==> config.mk <==
export PLATFORM = ihp-sg13g2
export DESIGN_NAME = sap_controller
export DESIGN_NICKNAME = d
export VERILOG_FILES = /design/src/rtl/sap_controller.sv
export SDC_FILE = /design/constraint.sdc
export NUM_CORES = 1
export LEC_CHECK = 0
export BUFFER_PORTS_ARGS = -buffer_cell sg13g2_buf_4
export CAP_MARGIN = 10
export CORE_AREA = 25 25 88 91
export CTS_CLUSTER_DIAMETER = 30
export DETAILED_ROUTE_END_ITERATION = 10
export DIE_AREA = 0 0 113 116
export GPL_ROUTABILITY_DRIVEN = 0
export PLACE_DENSITY_LB_ADDON = 0.05
export SYNTH_ARGS = -nofsm -noshare
export SYNTH_HDL_FRONTEND = slang
export SYNTH_SLANG_ARGS = --single-unit
==> constraint.sdc <==
create_clock -name clock -period 2 [get_ports clock]
set_input_delay 0 -clock clock [delete_from_list [all_inputs] [get_ports clock]]
set_output_delay 0 -clock clock [all_outputs]
set_load 0.01 [all_outputs]
==> src/rtl/sap_controller.sv <==
// sap_controller: T-state sequencer and control-word decoder for the 4-bit SAP datapath.
// One-hot ring T1..T6 plus HALT; one control word per clock, gated off while reset or run is low.
module sap_controller #(
  parameter logic [3:0] OPC_LDA = 4'h0,
  parameter logic [3:0] OPC_ADD = 4'h1,
  parameter logic [3:0] OPC_SUB = 4'h2,
  parameter logic [3:0] OPC_JMP = 4'h3,
  parameter logic [3:0] OPC_JZ  = 4'h4,
  parameter logic [3:0] OPC_JC  = 4'h5,
  parameter logic [3:0] OPC_OUT = 4'hE,
  parameter logic [3:0] OPC_HLT = 4'hF
) (
  input  logic       clock,
  input  logic       reset,
  input  logic       run,
  input  logic [3:0] opcode,
  input  logic       flag_z,
  input  logic       flag_c,
  output logic       pc_inc,
  output logic       pc_out,
  output logic       jump,
  output logic       mar_in,
  output logic       ram_out,
  output logic       ir_in,
  output logic       ir_out,
  output logic       a_in,
  output logic       a_out,
  output logic       b_in,
  output logic       alu_out,
  output logic       alu_sub,
  output logic       flags_in,
  output logic       out_in,
  output logic       halted,
  output logic [5:0] t_state
);

  typedef enum logic [6:0] {
    ST_T1   = 7'b000_0001,
    ST_T2   = 7'b000_0010,
    ST_T3   = 7'b000_0100,
    ST_T4   = 7'b000_1000,
    ST_T5   = 7'b001_0000,
    ST_T6   = 7'b010_0000,
    ST_HALT = 7'b100_0000
  } state_t;

  typedef struct packed {
    logic pc_inc;
    logic pc_out;
    logic jump;
    logic mar_in;
    logic ram_out;
    logic ir_in;
    logic ir_out;
    logic a_in;
    logic a_out;
    logic b_in;
    logic alu_out;
    logic alu_sub;
    logic flags_in;
    logic out_in;
  } ctrl_t;

  state_t     state;
  state_t     state_next;
  state_t     step;
  logic       legal;
  ctrl_t      raw;
  ctrl_t      ctrl;
  logic [6:0] state_bits;

  // State register: reset forces T1 from any state, otherwise take the decoded next state.
  always_ff @(posedge clock) begin
    if (!reset) begin
      state <= ST_T1;
    end else begin
      state <= state_next;
    end
  end

  // Next-state and control-word decode; controls are zeroed unless reset is released and run is high.
  always_comb begin
    raw        = '0;
    step       = ST_T1;
    legal      = 1'b1;
    state_next = ST_T1;
    ctrl       = '0;
    case (state)
      ST_T1: begin
        raw.pc_out = 1'b1;
        raw.mar_in = 1'b1;
        step       = ST_T2;
      end
      ST_T2: begin
        raw.pc_inc = 1'b1;
        step       = ST_T3;
      end
      ST_T3: begin
        raw.ram_out = 1'b1;
        raw.ir_in   = 1'b1;
        step        = ST_T4;
      end
      ST_T4: begin
        case (opcode)
          OPC_LDA, OPC_ADD, OPC_SUB: begin
            raw.ir_out = 1'b1;
            raw.mar_in = 1'b1;
            step       = ST_T5;
          end
          OPC_OUT: begin
            raw.a_out  = 1'b1;
            raw.out_in = 1'b1;
            step       = ST_T1;
          end
          OPC_JMP: begin
            raw.ir_out = 1'b1;
            raw.jump   = 1'b1;
            step       = ST_T1;
          end
          OPC_JZ: begin
            raw.ir_out = flag_z;
            raw.jump   = flag_z;
            step       = ST_T1;
          end
          OPC_JC: begin
            raw.ir_out = flag_c;
            raw.jump   = flag_c;
            step       = ST_T1;
          end
          OPC_HLT: begin
            step = ST_HALT;
          end
          default: begin
            step = ST_T1;
          end
        endcase
      end
      ST_T5: begin
        case (opcode)
          OPC_LDA: begin
            raw.ram_out = 1'b1;
            raw.a_in    = 1'b1;
            step        = ST_T1;
          end
          OPC_ADD, OPC_SUB: begin
            raw.ram_out = 1'b1;
            raw.b_in    = 1'b1;
            step        = ST_T6;
          end
          default: begin
            // Opcode changed under a memory execute: abandon quietly.
            step = ST_T1;
          end
        endcase
      end
      ST_T6: begin
        raw.alu_out  = 1'b1;
        raw.a_in     = 1'b1;
        raw.flags_in = 1'b1;
        raw.alu_sub  = (opcode == OPC_SUB);
        step         = ST_T1;
      end
      ST_HALT: begin
        step = ST_HALT;
      end
      default: begin
        // Corrupted encoding: recover to T1 even when run is low.
        legal = 1'b0;
        step  = ST_T1;
      end
    endcase
    state_next = (run || !legal) ? step : state;
    ctrl       = (reset && run) ? raw : ctrl_t'(14'h0000);
  end

  assign state_bits = state;
  assign t_state    = state_bits[5:0];
  assign halted     = state_bits[6];

  assign pc_inc   = ctrl.pc_inc;
  assign pc_out   = ctrl.pc_out;
  assign jump     = ctrl.jump;
  assign mar_in   = ctrl.mar_in;
  assign ram_out  = ctrl.ram_out;
  assign ir_in    = ctrl.ir_in;
  assign ir_out   = ctrl.ir_out;
  assign a_in     = ctrl.a_in;
  assign a_out    = ctrl.a_out;
  assign b_in     = ctrl.b_in;
  assign alu_out  = ctrl.alu_out;
  assign alu_sub  = ctrl.alu_sub;
  assign flags_in = ctrl.flags_in;
  assign out_in   = ctrl.out_in;

endmodule

# After elaboration in Yosys (flattened, before gate mapping)
# Index checks and enable logic that the tools add are counted.
totals:
  register_bits: 7
  latchBits: 0
  romBits: 0
  n_memories: 0
  ramBits: 0
  elab_cells: 45
  out_inout_bits: 21
op_classes:
  addsub: 0
  n_reduce_logical: 8
  shifts: 0
  n_eq_ne: 14
  mux: 22
  div: 0
  multipliers: 0
  order_cmp: 0
  bitwise: 0
ops:
  columns: ["op", "n"]
  rows:
  - ["one-hot mux 7 bit (6 select lines)", 1]
  - ["2-to-1 mux 14 bit", 1]
  - ["one-hot mux 7 bit (2 select lines)", 1]
  - ["2-to-1 mux 1 bit", 12]
  - ["== test 4 x 2 -> 1 bit (second input constant)", 2]
  - ["== test 4 x 3 -> 1 bit (second input constant)", 2]
  - ["== test 4 bit (second input constant)", 2]
  - ["== test 7 x 1 -> 1 bit (second input constant)", 1]
  - ["== test 7 x 2 -> 1 bit (second input constant)", 1]
  - ["== test 7 x 3 -> 1 bit (second input constant)", 1]
  - ["== test 7 x 4 -> 1 bit (second input constant)", 1]
  - ["== test 7 x 5 -> 1 bit (second input constant)", 1]
  - ["== test 7 x 6 -> 1 bit (second input constant)", 1]
  - ["== test 7 bit (second input constant)", 1]
  - ["OR reduction 7 bit", 1]
  - ["2-to-1 mux 6 bit", 1]
  - ["one-hot mux 1 bit (2 select lines)", 3]
  - ["one-hot mux 1 bit (3 select lines)", 2]
  - ["== test 4 x 1 -> 1 bit (second input constant)", 1]
  - ["logical NOT 4 bit", 1]
  - ["OR reduction 4 bit", 1]
  - ["2-to-1 mux 3 bit", 1]
  - ["OR reduction 3 bit", 1]
  - ["OR reduction 2 bit", 1]
  - ["other kinds (3)", 3]

# Logic depth before layout (Yosys ltp)
# Gate-level depths: netlist (run 1).
logic_depth:
  depth_word: 5
  depth_mapped: 6
  depth_no_buf: 6

# Least setup slack after synthesis (run 1)
# No wires, ideal clock.
synth_path:
  path_kind: "flip-flop to flip-flop"
  from: "register state[4]"
  to: "register state[2]"
  setup_ns: 0.117
  arrival_time_ns: 1.123
  stages_incl_launch_ff: 7
  synth_period_minus_slack_ns: 1.240
  setup_slack_ns: 0.760
  path_cell_list: "dfrbpq_1 -> nor3_2 -> nand4_1 -> and3_1 -> a21oi_2 -> mux2_1 -> and2_1"
synth_between:
  elab_chain_cells: 5
synth_rtl:
  columns: ["item", "line_no", "source"]
  rows:
  - ["start: declaration", "64", "state_t state;"]
  - ["start signal: assignment", "77", "state <= state_next;"]
  - ["== test 7 x 5 -> 1 bit, or another cell as far along", "88", "case (state)"]
  - ["OR reduction 7 bit (no line)", null, null]
  - ["2-to-1 mux 1 bit", "88", null]
  - ["logical NOT 1 bit", "172", "state_next = (run || !legal) ? step : state;"]
  - ["logical OR 1 bit", "172", null]
# Parallel ways exist; a longest one is shown, timed or not.
# A chain may end at the register's enable or synchronous reset.

# Worst setup path after layout (run 1)
layout_path:
  from: "register state[4]"
  to: "register state[5]"
# The elaborated chain is that of the path after synthesis.

==> impl_results.md, run 1 <==
- First-pass GRT wire length: around 5.0 mm
- Layout net count: approximately 140
- Number of hold buffers added after CTS: 0
- Vias post-DR: about 700
- Crit-path max FO: 8
- Total wire length: 3.08 mm
- Crit path kind: flop to flop
- Logic depth of the worst register-to-register path: 6
- Most used cells in the layout excluding fill and tap cells: sg13g2_buf_4, sg13g2_nor2_1, sg13g2_nand3_1
- ANT nets after route: 0
- Wire length on Metal3: between 1 and 1.5 mm
- P per Cell Area: around 200 nW/um^2
- Cell area after synthesis: 1130 um^2
- Worst Hold Endpoint: state[0]$_SDFFE_PN1P_
- Synth warn: 1
- Worst IR Drop VDD: ~900 uV
- Mean Syn Cell Area: 12.6 um^2
- Endpoint kind of the worst setup timing path: flop
- Rel. slew slack: 87.6%
- Number of global-route vias before repair: 763
- Clock Tree Root: sg13g2_buf_2
- Setup repair after global routing missed its margin: no
- Area taken by flip-flops and latches: roughly 340 um^2
- Origin of the worst min-delay path: reset
- Number of buffers added on ports: 29
- Depth of the CTS H-tree: 1
- Rows: 17
- Result of the run: finished clean
- Fraction of final layout cells sized beyond drive strength 1: between 20% and 30%
- Number of iterations in the first detailed-routing pass: 4
- Horiz. Die Dim: between 100 and 150 um
- Source-to-sink clock delay at the later pin of the worst-skew pair: approximately 0.15 ns
- Routed length on Metal2: approximately 1.7 mm
- Classification of the worst-slack hold path: input port to flop
- Metal4 Wirelength: roughly 18 um
- Overflow left after global routing: 0
- TritonCTS clock tree: built
- Leakage: between 150 and 200 nW
- Final max-slew violation count: 0
- Number of remaining DRC errors: 0
- Launching point of the worst reg2reg path: state[4]$_SDFFE_PN0P_
- Total count of hold-check failures in the final report: 0
- Max-fanout violation count: 0
- Finish-stage setup viols: 0
- Worst flop-to-flop path endpoint: state[5]$_SDFFE_PN0P_
- I/O Pins: 30
- Tightest Pin Transition: between 0.3 and 0.4 ns
- Std-Cell Core Area: around 4000 um^2
- Die height: 116 um
- Clock Skew: roughly 0.0022 ns
- Detailed placer's ending HPWL: about 2.6 mm
- Most common library cell in the layout ignoring fill and taps: sg13g2_buf_4
- Number of setup buffers added after CTS: 0
- Highest metal layer with signal wires: Metal4
- Filler cells: roughly 280
- Initial standard-cell utilization of the core: 28.3%
- Final clock period utilization by the worst path: 72.7%
- Clock buffer depth: 2
- Cell depth of the worst min-delay path: 2
- Minimum setup slack among reg-to-reg paths: around 0.55 ns
- Total track usage: under 10%
- Seq cells post-synth: 7
- Total clock buffers created by CTS: 3
- Max Fclk: between 600 and 700 MHz
- Unique masters post-synth: 23
- Endpoint required time on the critical path: slightly above 2 ns
- Crit path launch type: flop
- Avg WL per Cell: approximately 24 um
- Die area: approximately 13000 um^2
- Instance count of the mapped netlist: 90
- Aggregate negative setup slack: 0 ns
- Largest net degree at the start of global routing: 9
- Max_cap viols: 0
- Quantity of gates resized following cts: 0
- Relative area change from synthesis to final layout: 43.2%
- Area used by multi-input combinational logic: ~740 um^2
- Top Registers: state (7)
- Largest register by flop count: state
- Number of sinks on the clock net: 7
- Antenna diodes: 0
- Register area share after synthesis: 30.2%
- Antenna violations before repair: 0
- Inserted tap cell count: 0
- Worst-path clk slew: about 0.05 ns
- Instance area after placement: 1590 um^2
- Largest register FFs: 7
- Detailed-route vias per instance: between 5 and 6
- Worst Path Arrival: ~1.5 ns
- Final design instance area without fill: between 1500 and 2000 um^2
- First DRT Iteration DRCs: 45
- Fin crit period: roughly 1.5 ns
==> synth_stat cells (all sizes together) <==
library cell	number	area, um^2
nand2	5	36.3
nor3	7	78.0
tiehi	1	7.26
nor2b	3	27.2
mux2	3	54.4
nand2b	4	36.3
o21ai	4	36.3
nand4	6	65.3
nand3	9	81.6
and2	4	36.3
a21oi	7	68.9
nand3b	2	25.4
buf	2	14.5
or2	4	38.1
xnor2	2	29.0
and3	3	38.1
nor2	11	79.8
nor4	1	10.9
dfrbpq	7	343
inv	5	27.2
==> worst max-delay path, stage by stage (launching register included) <==
cell and delay (ns):
sg13g2_dfrbpq_1 0.25, sg13g2_nor3_2 0.15, sg13g2_nand4_1 0.32, sg13g2_and3_1 0.19, sg13g2_a21oi_2 0.17, sg13g2_mux2_1 0.20, sg13g2_and2_1 0.07
==> layer usage <==
metal	up-vias	GRT usage (%)
Metal2	308	8.79
Metal4	0	0
Metal1	388	-
Metal3	9	5.54
Metal5	-	0
==> through the flow <==
step           utilization, %  hold WS (ns)  setup slack, ns  std cells  total power [mW]
2_1_floorplan               -        0.0654            0.760         96             0.231
3_3_place_gp             39.7         0.176            0.589        124             0.262
3_5_place_dp             39.7         0.178            0.556        124             0.262
4_1_cts                  40.5        0.0117            0.551        128             0.329
5_1_grt                  40.5        0.0121            0.456        128             0.345
6_report                 40.5        0.0139            0.547        128             0.324
==> final cells by class <==
type | instances | area share (%)
Clock inverter | 1 | 0.335
Inverter | 5 | 1.68
Timing Repair Buffer | 30 | 26.4
Clock buffer | 3 | 1.68
Tie cell | 7 | 3.13
Sequential cell | 7 | 21.1
Multi-Input combinational cell | 75 | 45.7
==> where the power goes <==
part           internal, mW  switching [mW]  total (mW)
registers             0.192         0.00435       0.196
clock network        0.0311          0.0340      0.0653
logic                0.0308          0.0315      0.0623
==> cell families after synthesis <==
group                     after synthesis  synth area share (%)
DFF                                     7                  30.2
buffers and inverters                   7                  3.68
and+or+nand+nor                        59                  48.8
AOI/OAI and AO/OA                      11                  9.28
xor gates and xnor gates                2                  2.56
other                                   1                 0.640
muxes                                   3                  4.80
==> worst max path at each step <==
stage / from / end / slack (ns) / depth (start not counted)
2_1_floorplan: state[4]$_SDFFE_PN0P_ / state[2]$_SDFFE_PN0P_ / 0.76 / 6
3_3_place_gp: state[4]$_SDFFE_PN0P_ / state[5]$_SDFFE_PN0P_ / 0.59 / 6
3_5_place_dp: state[4]$_SDFFE_PN0P_ / state[2]$_SDFFE_PN0P_ / 0.56 / 6
4_1_cts: state[4]$_SDFFE_PN0P_ / state[5]$_SDFFE_PN0P_ / 0.55 / 6
5_1_grt: state[2]$_SDFFE_PN0P_ / state[5]$_SDFFE_PN0P_ / 0.46 / 6
6_report: state[4]$_SDFFE_PN0P_ / state[5]$_SDFFE_PN0P_ / 0.55 / 6
Note: power is estimated with default switching activity, not from simulation.
==> run 2, diff against run 1 <==
==> constraint.sdc (replaced) <==
create_clock -name clock -period 1.5 [get_ports clock]
set_input_delay 0 -clock clock [delete_from_list [all_inputs] [get_ports clock]]
set_output_delay 0 -clock clock [all_outputs]
set_load 0.01 [all_outputs]
==> impl_results.md, run 2 (synthesis gave the netlist of run 1 again) <==
- Result of the run: finished clean
- Depth of the CTS H-tree: 1
- Antenna diodes: 0
- Total track usage: between 3 and 4%
- Setup repair after global routing missed its margin: no
- Instance area after placement: between 1500 and 2000 um^2
- Rows: 17
- First DRT Iteration DRCs: 34
- Crit-path max FO: 8
- Total clock buffers created by CTS: 3
- Leakage: approximately 150 nW
- Overflow left after global routing: 0
- Fraction of final layout cells sized beyond drive strength 1: approximately 28%
- Largest register by flop count: state
- Source-to-sink clock delay at the later pin of the worst-skew pair: around 0.15 ns
- ANT nets after route: 0
- Metal4 Wirelength: between 70 and 80 um
- Initial standard-cell utilization of the core: 28.3%
- Number of remaining DRC errors: 0
- First-pass GRT wire length: around 4.7 mm
- I/O Pins: 30
- Clock Tree Root: sg13g2_buf_2
- Rel. slew slack: ~90%
- Crit path launch type: flop
- Max-fanout violation count: 0
- Number of global-route vias before repair: between 700 and 800
- Worst-path clk slew: roughly 0.05 ns
- TritonCTS clock tree: built
- Classification of the worst-slack hold path: input port to flop
- Largest net degree at the start of global routing: 9
- Crit path kind: flop to flop
- Antenna violations before repair: 0
- Relative area change from synthesis to final layout: 46.6%
- Fin crit period: 1.36 ns
- Most used cells in the layout excluding fill and tap cells: sg13g2_buf_4, sg13g2_nor2_1, sg13g2_nand3_1
- Inserted tap cell count: 0
- Number of hold buffers added after CTS: 0
- Final max-slew violation count: 0
- Die area: approximately 13000 um^2
- Die height: 116 um
- Number of iterations in the first detailed-routing pass: 4
- Area taken by flip-flops and latches: between 300 and 400 um^2
- Final design instance area without fill: around 1700 um^2
- Minimum setup slack among reg-to-reg paths: 0.14 ns
- Worst IR Drop VDD: about 1200 uV
- Layout net count: 143
- Area used by multi-input combinational logic: about 740 um^2
- Max Fclk: 735 MHz
- Endpoint required time on the critical path: roughly 1.5 ns
- Detailed placer's ending HPWL: 2.61 mm
- Total count of hold-check failures in the final report: 0
- Most common library cell in the layout ignoring fill and taps: sg13g2_buf_4
- Aggregate negative setup slack: 0 ns
- Total wire length: 3.06 mm
- Worst Path Arrival: about 1.4 ns
- Tightest Pin Transition: about 0.22 ns
- Top Registers: state (7)
- Avg WL per Cell: between 20 and 25 um
- Clock buffer depth: 2
- Filler cells: roughly 270
- Detailed-route vias per instance: roughly 5.5
- Std-Cell Core Area: ~4000 um^2
- Vias post-DR: 726
- Clock Skew: 0.00235 ns
- Endpoint kind of the worst setup timing path: flop
- Max_cap viols: 0
- Wire length on Metal3: between 1 and 1.5 mm
- Largest register FFs: 7
- Number of buffers added on ports: 29
- Final clock period utilization by the worst path: 90.7%
- Number of sinks on the clock net: 7
- Number of setup buffers added after CTS: 0
- Quantity of gates resized following cts: 0
- Routed length on Metal2: approximately 1.6 mm
- Horiz. Die Dim: roughly 110 um
- Core utilization of the finished layout: 41.4%
- Finish-stage setup viols: 0
- P per Cell Area: around 260 nW/um^2
## run 2: cell count changes in the layout (fill, tap and decap cells not counted), sizes merged
cell | previous run | this run
buf | 33 | 38
## run 2: layer usage
metal	up-vias	track usage [%]	part of all wire (%)
Metal1	398	-	-
Metal2	314	7.91	53
Metal3	14	5.49	45
Metal4	0	0	2.5
Metal5	-	0	0
## run 2: final timing paths
check | cells after the start | from | end
min | 2 | reset | state[0]$_SDFFE_PN1P_
max | 7 | state[4]$_SDFFE_PN0P_ | state[5]$_SDFFE_PN0P_
max reg2reg | 7 | state[4]$_SDFFE_PN0P_ | state[5]$_SDFFE_PN0P_
min reg2reg | 2 | state[3]$_SDFFE_PN0P_ | state[3]$_SDFFE_PN0P_
## run 2: report_power, final
part / internal [mW] / total [mW] / switching, mW
clock: 0.0415 / 0.0859 / 0.0443
sequential: 0.256 / 0.262 / 0.00593
combinational: 0.0452 / 0.0892 / 0.0441
total: 0.343 / 0.437 / 0.0943
## run 2: final cells by class
type	instances	share of cell area (%)
clock inverter	1	0.328
timing repair buffer	35	28.1
clock buffer	3	1.64
tie	7	3.06
inverter	5	1.64
sequential	7	20.6
multi-input combinational	75	44.7
## run 2: through the flow
step | cells | power [mW] | setup WS (ns) | hold WS [ns]
after floorplan | 96 | 0.308 | 0.260 | 0.0654
after global placement | 127 | 0.350 | 0.150 | 0.176
after detailed placement | 127 | 0.351 | 0.113 | 0.181
after CTS | 131 | 0.436 | 0.0974 | 0.0173
after global routing | 133 | 0.460 | 0.0332 | 0.0116
final | 133 | 0.437 | 0.140 | 0.0185
## run 2: worst max-delay path: stages, from the launching register on
cell and delay, ns:
sg13g2_dfrbpq_1 0.25, sg13g2_nor4_1 0.24, sg13g2_nand3_1 0.12, sg13g2_buf_2 0.12, sg13g2_and3_1 0.09, sg13g2_a21oi_2 0.16
sg13g2_mux2_1 0.20, sg13g2_and2_1 0.07
==> run 3, diff against run 2 <==
--- a/config.mk
+++ b/config.mk
@@ -5,6 +5,7 @@
 export SDC_FILE = /design/constraint.sdc
 export NUM_CORES = 1
 export LEC_CHECK = 0
+export ABC_AREA = 1
 export BUFFER_PORTS_ARGS = -buffer_cell sg13g2_buf_4
 export CAP_MARGIN = 10
 export CORE_AREA = 25 25 88 91
==> impl_results.md, run 3 <==
- Minimum setup slack among reg-to-reg paths: 0.20 ns
- Finish-stage setup viols: 0
- End point of the critical path: state[3]$_SDFFE_PN0P_
- Crit path kind: flop to flop
- Die height: 116 um
- Top-count cell post-synth: sg13g2_nand2_1
- Largest register by flop count: state
- Largest net degree at the start of global routing: 9
- Quantity of gates resized following cts: 0
- Logic depth of the worst register-to-register path: 9
- Core utilization of the finished layout: 43.0%
- Number of setup buffers added after CTS: 0
- Largest register FFs: 7
- Max_cap viols: 0
- Relative area change from synthesis to final layout: 36.2%
- Number of remaining DRC errors: 0
- Total wire length: around 3.2 mm
- Fin crit period: ~1.3 ns
- List of most frequent post-synthesis cells: sg13g2_nand2_1, sg13g2_nor2_1, sg13g2_inv_1
- Register area share after synthesis: a little over a quarter
- Worst Path Arrival: ~1.4 ns
- Instance count of the mapped netlist: 121
- Seq cells post-synth: 7
- Worst IR Drop VDD: between 4000 and 5000 uV
- Unique masters post-synth: 20
- Worst setup path start: state[0]$_SDFFE_PN1P_
- Cell area after synthesis: about 1300 um^2
- Depth of the CTS H-tree: 1
- First DRT Iteration DRCs: 21
- Number of buffers added on ports: 29
- Number of sinks on the clock net: 7
- Worst flop-to-flop path endpoint: state[3]$_SDFFE_PN0P_
- Count of buffering cells on the critical path with inverters included: 1
- Top Registers: state (7)
- Final clock period utilization by the worst path: 86.8%
- Antenna diodes: 0
- Crit path largest cell delay: roughly 0.29 ns
- Total clock buffers created by CTS: 3
- First-pass GRT wire length: approximately 5.0 mm
- Launching point of the worst reg2reg path: state[0]$_SDFFE_PN1P_
- Max Fclk: between 700 and 800 MHz
- Total count of hold-check failures in the final report: 0
- Instance area after placement: about 1700 um^2
- Classification of the worst-slack hold path: input port to flop
- Endpoint kind of the worst setup timing path: flop
- Result of the run: finished clean
- Layout net count: about 170
- Most used cells in the layout excluding fill and tap cells: sg13g2_buf_4, sg13g2_nand2_1, sg13g2_nor2_1
- Total track usage: 3.51%
- Mean Syn Cell Area: approximately 10 um^2
- Tightest Pin Transition: between 0.3 and 0.4 ns
- Die area: between 10000 and 15000 um^2
- Avg WL per Cell: ~20 um
- Rel. slew slack: 87.7%
- Antenna violations before repair: 0
- Portion of synthesized cell area occupied by the leading cell type: a little over a quarter
- Horiz. Die Dim: around 110 um
- Max-fanout violation count: 0
- Synth warn: 1
- Vias post-DR: between 700 and 800
- Final design instance area without fill: between 1500 and 2000 um^2
- ANT nets after route: 0
- Worst-path clk slew: around 0.050 ns
- Detailed-route vias per instance: roughly 5.0
- Clock Tree Root: sg13g2_buf_2
- Filler cells: roughly 280
- I/O Pins: 30
- Crit-path max FO: 8
- Setup repair after global routing missed its margin: no
- Final max-slew violation count: 0
- Number of global-route vias before repair: 805
- Source-to-sink clock delay at the later pin of the worst-skew pair: about 0.16 ns
- Synth top area cells: sg13g2_dfrbpq_1, sg13g2_nand2_1, sg13g2_nor2_1
- Clock Skew: between 0.0005 and 0.0006 ns
- Overflow left after global routing: 0
- Number of hold buffers added after CTS: 0
- Leakage: ~150 nW
- Series of cell instances along the critical path: nor2_2 > nand2_1 > a21oi_1 > nor2_1 > nand3_1 > nand2_2 > inv_2 > nor2_1 > nor2_2
- Aggregate negative setup slack: 0 ns
- Number of iterations in the first detailed-routing pass: 4
- Worst path depth: 9
- Fraction of final layout cells sized beyond drive strength 1: a little under a third
- Top flip-flop cell by instance count after synthesis: sg13g2_dfrbpq_1
- Detailed placer's ending HPWL: ~2.7 mm
- Crit path launch type: flop
- Slowest stage cell on the critical path: sg13g2_nand3_1
- P per Cell Area: 697 nW/um^2
- Cell type contributing the most total cell area after synthesis: sg13g2_dfrbpq_1
- Top Family by Delay on Critical Path: simple AND/OR/NAND/NOR gates
- Clock buffer depth: 2
- Std-Cell Core Area: roughly 4000 um^2
- Rows: 17
- Final Non-Filler Cells: ~160
- Inserted tap cell count: 0
- TritonCTS clock tree: built
- Most common library cell in the layout ignoring fill and taps: sg13g2_buf_4
- Endpoint required time on the critical path: around 1.6 ns
- Cell count after placement: around 150
- Initial standard-cell utilization of the core: between 30% and 40%
==> run 3: changes by cell type in the layout (fill, tap and decap cells not counted), sizes merged, moves of 4 or more <==
| cell | previous run | this run |
|---|---|---|
| and2 | 4 | 0 |
| buf | 38 | 32 |
| inv | 6 | 19 |
| nand2 | 5 | 32 |
| nand3 | 9 | 13 |
| nand4 | 6 | 1 |
| nor2 | 11 | 28 |
| nor3 | 7 | 1 |
| o21ai | 4 | 0 |
| or2 | 4 | 0 |
==> run 3: routing by layer <==
layer,global-route usage (%),up-vias,wire (um)
Metal3,5.21,8,1280
Metal1,-,439,-
Metal2,9.11,340,1840
Metal5,0,-,0
Metal4,0.105,0,51
==> run 3: layout make-up <==
| class | count | area (um^2) | share of cell area [%] |
|---|---|---|---|
| clock buffers | 3 | 27.2 | 1.58 |
| tie cells | 7 | 50.8 | 2.94 |
| multi-input cells | 91 | 777 | 45.0 |
| flip-flops and latches | 7 | 343 | 19.9 |
| inverters | 18 | 102 | 5.89 |
| clock inverters | 1 | 5.44 | 0.315 |
| repair buffers | 29 | 421 | 24.4 |
==> run 3: kinds of logic (layout without fill, tap and decap cells) <==
logic type / Yosys count / after routing / synth area share, %
and+or+nand+nor: 84 / 84 / 56.3
DFF: 7 / 7 / 27.1
AOI/OAI and AO/OA: 7 / 7 / 5.01
other: 1 / 7 / 0.573
buffers and inverters: 22 / 51 / 11.0
==> run 3: worst min-delay path by stage <==
stage,start,end,slack [ns],cells after the start
5_1_grt,reset,state[2]$_SDFFE_PN0P_,0.0007,3
3_3_place_gp,reset,state[2]$_SDFFE_PN0P_,0.18,3
4_1_cts,reset,state[2]$_SDFFE_PN0P_,0.006,3
6_report,reset,state[2]$_SDFFE_PN0P_,0.01,3
3_5_place_dp,reset,state[2]$_SDFFE_PN0P_,0.18,3
2_1_floorplan,opcode[0],alu_sub,0.04,1
==> run 3: power by group <==
part | internal, mW | total [mW] | switching, mW
combinational | 0.306 | 0.698 | 0.392
clock | 0.0417 | 0.0927 | 0.0509
sequential | 0.359 | 0.411 | 0.0520
==> run 3: tightest hold or removal path, stage by stage <==
cell            delay, ns
sg13g2_buf_4         0.08
sg13g2_nand2_2       0.04
sg13g2_nor2b_2       0.02
==> run 3: through the flow <==
step	worst slack (ns)	total power, mW	hold slack (ns)
final	0.199	1.20	0.0128
after floorplan	0.472	0.923	0.0423
after detailed placement	0.200	1.12	0.183
after global placement	0.261	1.13	0.185
after global routing	0.0445	1.31	0.000740
after CTS	0.189	1.21	0.00620
